==> src/rtl/pipe_ctrl_pkg.sv <==
// Shared definitions for the pipeline hazard/stall controller.
package pipe_ctrl_pkg;

   // Sequencer states: normal flow, I-mem redirect shadow, waiting on div/rem.
   typedef enum logic [1:0] {RUN, REDIRECT, MC_WAIT} hz_state_t;

   // x0 is hard-wired zero, so a load targeting it can never create a hazard.
   localparam logic [4:0] REG_X0 = 5'd0;

endpackage

==> src/rtl/hazard_sat_counter.sv <==
// Saturating up-counter with synchronous clear, used for stall and wait counts.
module hazard_sat_counter #(
   parameter int W = 16
) (
   input  logic         i_clk,
   input  logic         i_rst_n,
   input  logic         i_clr,
   input  logic         i_inc,
   output logic [W-1:0] o_count
);

   logic [W-1:0] r_count;

   // Count up when asked, clear wins over increment, and stick at all-ones.
   always_ff @(posedge i_clk or negedge i_rst_n) begin
      if (!i_rst_n) begin
         r_count <= '0;
      end else if (i_clr) begin
         r_count <= '0;
      end else if (i_inc && (r_count != {W{1'b1}})) begin
         r_count <= r_count + 1'b1;
      end
   end

   assign o_count = r_count;

endmodule

==> src/rtl/hazard_stall_ctrl.sv <==
// Stall/flush sequencer for IF, ID and the ID/EX register: load-use hazards,
// taken branch redirects and multi-cycle EX operations (div/rem).
module hazard_stall_ctrl
   import pipe_ctrl_pkg::*;
#(
   parameter int REDIRECT_CYC = 1,
   parameter int MC_TIMEOUT   = 64,
   parameter int CNT_W        = 16
) (
   input  logic             i_clk,
   input  logic             i_rst_n,
   input  logic [4:0]       i_id_rs1,
   input  logic [4:0]       i_id_rs2,
   input  logic             i_id_uses_rs1,
   input  logic             i_id_uses_rs2,
   input  logic             i_id_mc_op,
   input  logic [4:0]       i_ex_rd,
   input  logic             i_ex_is_load,
   input  logic             i_ex_reg_write_en,
   input  logic             i_pc_sel,
   input  logic             i_mc_done,
   output logic             o_stall_f,
   output logic             o_stall_d,
   output logic             o_flush_d,
   output logic             o_flush_e,
   output logic             o_mc_start,
   output logic             o_mc_abort,
   output logic             o_mc_err,
   output logic [CNT_W-1:0] o_stall_count
);

   localparam int                TCNT_W     = $clog2(MC_TIMEOUT);
   localparam logic [2:0]        RCNT_LOAD  = 3'(REDIRECT_CYC - 1);
   localparam logic [TCNT_W-1:0] TCNT_LAST  = TCNT_W'(MC_TIMEOUT - 1);

   hz_state_t         r_state;
   logic [2:0]        r_rcnt;
   logic              r_mcErr;
   logic              w_loadUse;
   logic              w_stallF;
   logic              w_stallD;
   logic              w_flushD;
   logic              w_flushE;
   logic              w_mcStart;
   logic              w_mcAbort;
   logic              w_inWait;
   logic [TCNT_W-1:0] w_tcnt;

   // A load in EX whose destination the ID instruction reads cannot be forwarded in time.
   assign w_loadUse = i_ex_is_load && i_ex_reg_write_en && (i_ex_rd != REG_X0) &&
                      ((i_id_uses_rs1 && (i_id_rs1 == i_ex_rd)) ||
                       (i_id_uses_rs2 && (i_id_rs2 == i_ex_rd)));

   assign w_inWait = (r_state == MC_WAIT);

   // Output decode: a redirect beats everything; during the redirect shadow ID only
   // holds flushed bubbles and during MC_WAIT EX only holds bubbles, so hazard terms
   // are only evaluated in RUN.
   always_comb begin
      w_stallF  = 1'b0;
      w_stallD  = 1'b0;
      w_flushD  = 1'b0;
      w_flushE  = 1'b0;
      w_mcStart = 1'b0;
      w_mcAbort = 1'b0;
      if (i_pc_sel) begin
         w_flushD  = 1'b1;
         w_flushE  = 1'b1;
         w_mcAbort = w_inWait;
      end else begin
         case (r_state)
            RUN: begin
               if (w_loadUse) begin
                  w_stallF = 1'b1;
                  w_stallD = 1'b1;
                  w_flushE = 1'b1;
               end else if (i_id_mc_op) begin
                  w_mcStart = 1'b1;
                  w_stallF  = 1'b1;
                  w_stallD  = 1'b1;
                  w_flushE  = 1'b1;
               end
            end
            REDIRECT: begin
               w_flushD = 1'b1;
            end
            MC_WAIT: begin
               if (!i_mc_done) begin
                  w_stallF = 1'b1;
                  w_stallD = 1'b1;
                  w_flushE = 1'b1;
               end
            end
            default: begin
            end
         endcase
      end
   end

   // Sequencer state, redirect shadow counter and the sticky timeout flag.
   always_ff @(posedge i_clk or negedge i_rst_n) begin
      if (!i_rst_n) begin
         r_state <= RUN;
         r_rcnt  <= 3'd0;
         r_mcErr <= 1'b0;
      end else if (i_pc_sel) begin
         r_rcnt  <= RCNT_LOAD;
         r_state <= (REDIRECT_CYC == 1) ? RUN : REDIRECT;
      end else begin
         case (r_state)
            RUN: begin
               if (!w_loadUse && i_id_mc_op) begin
                  r_state <= MC_WAIT;
               end
            end
            REDIRECT: begin
               r_rcnt <= r_rcnt - 3'd1;
               if (r_rcnt <= 3'd1) begin
                  r_state <= RUN;
               end
            end
            MC_WAIT: begin
               if (i_mc_done) begin
                  r_state <= RUN;
               end else if (w_tcnt == TCNT_LAST) begin
                  r_mcErr <= 1'b1;
               end
            end
            default: begin
               r_state <= RUN;
            end
         endcase
      end
   end

   hazard_sat_counter #(.W(CNT_W)) u_stallCounter (
      .i_clk   (i_clk),
      .i_rst_n (i_rst_n),
      .i_clr   (1'b0),
      .i_inc   (w_stallD),
      .o_count (o_stall_count)
   );

   hazard_sat_counter #(.W(TCNT_W)) u_waitCounter (
      .i_clk   (i_clk),
      .i_rst_n (i_rst_n),
      .i_clr   (w_mcStart),
      .i_inc   (w_inWait),
      .o_count (w_tcnt)
   );

   assign o_stall_f  = w_stallF;
   assign o_stall_d  = w_stallD;
   assign o_flush_d  = w_flushD;
   assign o_flush_e  = w_flushE;
   assign o_mc_start = w_mcStart;
   assign o_mc_abort = w_mcAbort;
   assign o_mc_err   = r_mcErr;

endmodule

==> config.mk <==
export PLATFORM = asap7
export DESIGN_NAME = hazard_stall_ctrl
export DESIGN_NICKNAME = d
export VERILOG_FILES = /design/src/rtl/pipe_ctrl_pkg.sv /design/src/rtl/hazard_sat_counter.sv /design/src/rtl/hazard_stall_ctrl.sv
export SDC_FILE = /design/constraint.sdc
export NUM_CORES = 1
export LEC_CHECK = 0
export ABC_AREA = 1
export BUFFER_PORTS_ARGS = -buffer_cell BUFx4_ASAP7_75t_R
export CAP_MARGIN = 15
export CORE_MARGIN = 0.5
export CORE_UTILIZATION = 40
export CORNER = BC
export DETAILED_ROUTE_END_ITERATION = 10
export SYNTH_ARGS = -nofsm -noshare
export SYNTH_HDL_FRONTEND = slang
export SYNTH_SLANG_ARGS = --single-unit
==> constraint.sdc <==
# times in ps, capacitances in fF
create_clock -name i_clk -period 300 [get_ports i_clk]
set_input_delay 60 -clock i_clk [delete_from_list [all_inputs] [get_ports i_clk]]
set_output_delay 60 -clock i_clk [all_outputs]
set_load 1 [all_outputs]
# Word level (Yosys, flattened, before mapping)
# Index checks and enable logic that the tools add are counted.
# totals
output_inout_bits,23
ff_bits,28
inputBits,24
wordCells,58
# op_classes
bitwise,2
n_mux,21
add_sub_neg,3
eq_ne,10
order_cmp,1
reduce_logical,16
# op_table
operator,n
adder 16 x 1 -> 16 bit (second input constant),1
inequality test 16 bit (second input constant),1
two-way mux 6 bit,2
two-way mux 1 bit,11
equality test 5 bit,2
inequality test 3 bit (second input constant),3
logical AND 1 bit,8
two-way mux 2 bit,4
adder 6 x 1 -> 6 bit (second input constant),1
equality test 6 bit (second input constant),1
two-way mux 3 bit,2
inequality test 6 bit (second input constant),1
case mux 2 bit (3 select lines),1
nonzero test 5 bit,1
AND reduction 4 bit,1
nonzero test 2 bit,2
<= comparator 3 x 1 -> 1 bit (second input constant),1
AND reduction 3 bit,1
subtractor 3 x 1 -> 3 bit (second input constant),1
equality test 2 x 1 -> 1 bit (second input constant),1
equality test 2 bit (second input constant),1
logical NOT 2 bit,1
NOT 1 bit,2
case mux 1 bit (2 select lines),1
2 further kinds,2

# Longest topological paths before layout
# logic_depth
depth_word,9
ltp_mapped,12

# Modules after synthesis
# From an unflattened synthesis, not the netlist that was laid out.
# hier_totals
cells_unflattened,243
hier_area_um2,29.772
# modules_own_cells
module,area_per_inst_um2,cells_per_inst,n_inst
hazard_sat_counter (u_stallCounter),17.860,145,1
hazard_sat_counter (u_waitCounter),6.109,46,1
hazard_stall_ctrl,5.803,52,1

# Worst setup path before layout
# OpenSTA, ideal clock, no wires.
# synth_path
path_kind,input-to-output
start,in i_ex_rd[3]
end,out o_stall_f
cell_stages,10
path_buffers,3
required_ps,240.0
arrival_ps,210.7
path_slack_ps,29.3
cell_sequence,INVx1 > AND2x2 > NOR2x1 > NAND3x1 > AOI21x1 > OAI21x1 > AOI21x1 > BUFx2 > BUFx4f > BUFx2
# synth_via
elab_chain_len,7
word_cells_on_any_way,11
cone_classes,eq/ne (2); mux (3); reduce/logical (6)
# synth_rtl
element,line,source
start: declaration,hazard_stall_ctrl.sv:17,"input logic [4:0] i_ex_rd,"
"equality test 5 bit, on equally long branches","hazard_stall_ctrl.sv:51, hazard_stall_ctrl.sv:52",
"logical AND 1 bit, on equally long branches","hazard_stall_ctrl.sv:51, hazard_stall_ctrl.sv:52",
logical OR 1 bit,hazard_stall_ctrl.sv:51,((i_id_uses_rs1 && (i_id_rs1 == i_ex_rd)) ||
logical AND 1 bit *,hazard_stall_ctrl.sv:50,assign w_loadUse = i_ex_is_load && i_ex_reg_write_en && (i_ex_rd != REG_X0) &&
two-way mux 1 bit *,n/a,
case mux 1 bit (2 select lines) *,n/a,
two-way mux 1 bit *,n/a,
end: declaration,hazard_stall_ctrl.sv:22,"output logic o_stall_f,"
# Every way passes the cells marked *; elsewhere a longest branch is shown, timed or not.

# Final worst setup path
# layout_path
start,in i_ex_rd[3]
end,out o_mc_start
# layout_via
elab_chain_len,7
word_cells_on_any_way,11
cone_classes,eq/ne (2); mux (3); reduce/logical (6)
# layout_rtl
element,line,source
"equality test 5 bit, on equally long branches","hazard_stall_ctrl.sv:51, hazard_stall_ctrl.sv:52",
"logical AND 1 bit, on equally long branches","hazard_stall_ctrl.sv:51, hazard_stall_ctrl.sv:52",
logical OR 1 bit,hazard_stall_ctrl.sv:51,
logical AND 1 bit *,hazard_stall_ctrl.sv:50,
two-way mux 1 bit *,hazard_stall_ctrl.sv:73,if (w_loadUse) begin
two-way mux 1 bit *,hazard_stall_ctrl.sv:71,case (r_state)
two-way mux 1 bit *,hazard_stall_ctrl.sv:66,if (i_pc_sel) begin
end: declaration,hazard_stall_ctrl.sv:26,"output logic o_mc_start,"
# Marked as above.

==> results.ini <==
[synth]
synth_top_area_frac = 0.321
synthArstFlopShare = 1.00
synth-seq-cells = 24
synthCells = 222
syn_area_um2 = 28.4
synth_cell_types = 26
yosys.area.top_type = DFFASRHQNx1
synth.area.top_cells = DFFASRHQNx1 (32%), NAND2x1 (11%), NAND3x1 (9.0%)
yosysWarnings = 1
syn_avg_cell_area_um2 = 0.128
synth_most_common_cell = INVx1
synth_ff_type = DFFASRHQNx1
ys_seq_area_frac = 0.321
synth_common_cells = INVx1 (38), NAND2x1 (35), DFFASRHQNx1 (24)

[floorplan]
die_width_um = 9.42
ios = 47
die_y_um = 9.42
core_area_um2 = 70.1
dieArea_um2 = 88.7
initial_utilization = 0.405
rows = 31

[timing]
slew_headroom = 0.847
period_share = 0.900
worst_pin_slew_ps = 49.1
hold_viol = 0
fin_crit_ps = 270
skew_ps = 3.31
setup_violations = 0
clock.fmax_mhz = 3700
maxSlewViolCount = 0
setup_slack_ps = 30.0
setup_tns_ps = 0
rsz0062_at_grt = false

[worst_setup_path]
r2r-start = u_stallCounter.o_count[0]
cp_cell_sequence = BUFx4, INVx1, AND2x2, NOR2x1, NAND3x1, INVx1, OAI21x1, AND4x1, BUFx4
crit-reg2reg-capture = u_stallCounter.o_count[14]
path_class = in -> out
ff2ff_setup_slack_ps = 37
crit_slowest_cell = AND4x1
startpoint_type = primary input
slowest_delay_ps = 31
worst-path-buf-inv = 4
cp_data_arrival_time_ps = 210
required_ps = 240
cp-end-kind = output pin
rr_worst_depth = 11
critical_path.top_delay_family = simple AND/OR/NAND/NOR gates
cp_max_fo = 4

[grt]
grtUsageTotal = 0.0680
gr-total-overflow = 0
grt_max_degree = 25
grt_pass1_vias = 1917
grt_pass1_wl_um = 780

[placement]
port_buffers = 46
gp_congestion = 0.524
dp_cells = 348
hpwl_um = 354
placed_cell_area_um2 = 35.3
pre_cts_slack_ps = 28.7

[route]
via_count = 1922
drt_iter0_markers = 12
vias_per_cell = 5.48
ant_nets = 0
route.detailed.drc = 0
firstDrtPassIters = 2
wl_per_cell_um = 1.28
drt-total-wl_um = 449

[clock_network]
cts_max_level = 1
cts_max_path_buffers = 2
cts_buffers = 3
cts-root-buf = BUFx2
post_cts.repair.setup_buffers = 0
cts_sinks = 24
cts_hold_buf = 0
cts_tree = done
clk_pin_slew_worst_paths_ps = 29
insertion_delay_ps = 36
ctsResizeCount = 0

[outcome]
status = finished clean

[pwr]
ir_drop_mv = 2.25
total_power_mw = 0.327
p_leak_nw = 19.8
p_per_area_nw_per_um2 = 9230

[final_layout]
fillers = 410
drive_above_1_share = 0.311
layout.nets = 315
n_antenna_cell = 0
area_growth_pct = 25.1
fin_area_um2 = 35.5
instances_no_fill = 351

[run]
maxCapViolCount = 0

[worst_hold_path]
hp-class = in -> async

## layer usage
metal	up-vias	wire [um]	track usage
M1	792	-	-
M2	1020	179	0.151
M3	89	221	0.137
M4	21	33	0.0206
M5	0	14	0.0209
M6	0	0	0
M7	-	0	0
## cells by family (layout without fill, tap and decap cells)
logic type | after synthesis | in the layout | synth area share
simple gates | 97 | 97 | 0.357
buf+inv | 51 | 95 | 0.102
compound gates | 34 | 34 | 0.133
flops | 24 | 24 | 0.321
xor+xnor | 15 | 15 | 0.0848
other cells | 1 | 24 | 0.00154
## sequential cells by signal, indices dropped and copies added, names as in the netlist
name                    cells
o_mc_err                    1
r_state                     1
u_stallCounter.o_count     16
u_waitCounter.o_count       6
## layout by cell type, fill, tap and decap left out, types with 2 or more instances in the layout
master / instances
AO21x1: 6
NOR2x1: 18
INVx1: 38
NAND2x1: 35
AND4x1: 3
AND2x2: 8
OA21x2: 2
NAND2x2: 3
INVx2: 3
BUFx4: 46
OAI21x1: 20
NAND3x1: 16
NOR2x2: 4
DFFASRHQNx1: 24
BUFx3: 4
AOI21x1: 5
AND3x1: 7
BUFx2: 3
TIEHIx1: 24
XOR2x2: 15
## worst register-to-register path: stages (launching register included)
cell and delay, ps:
DFFASRHQNx1 62, NOR2x2 15, AND3x2 29, NAND2x2 12, NOR2x2 17, NAND2x2 15
NOR2x2 13, NAND2x2 12, NOR2x2 13, BUFx3 34, NOR2x1 18, AOI21x1 10
## cell type report
class                           instances  area (um^2)  area share
Timing Repair Buffer                   50         5.04       0.142
Clock buffer                            3        0.219     0.00617
Inverter                               42         1.94      0.0547
Tap cell                               62         1.81      0.0510
Multi-Input combinational cell        146         16.3       0.460
Tie cell                               24         1.05      0.0296
Sequential cell                        24         9.10       0.256
## how the worst max path moves through the flow
stage / from / to / slack [ps] / cells after the start
after floorplan: i_ex_rd[3] / o_stall_f / 29 / 10
after global placement: i_ex_rd[3] / o_mc_start / 30 / 9
after detailed placement: i_ex_rd[3] / o_mc_start / 29 / 9
after CTS: i_ex_rd[3] / o_mc_start / 29 / 9
after global routing: i_ex_rd[3] / o_mc_start / 24 / 9
final: i_ex_rd[3] / o_mc_start / 30 / 9
## per-stage QoR
stage | utilization | hold WS, ps
global route | 0.506 | 26.1
finish | 0.506 | 27.1
detailed placement | 0.503 | 38.1
floorplan | - | 35.9
global placement | 0.503 | 37.4
CTS | 0.506 | 28.2
## power by group
part	leakage, nW	switching [mW]	internal [mW]
Sequential	2.57	0.0163	0.107
Clock	0.130	0.0358	0.0138
Combinational	17.1	0.0765	0.0781
Total	19.8	0.129	0.199
Power figures use the tool's default switching activity.
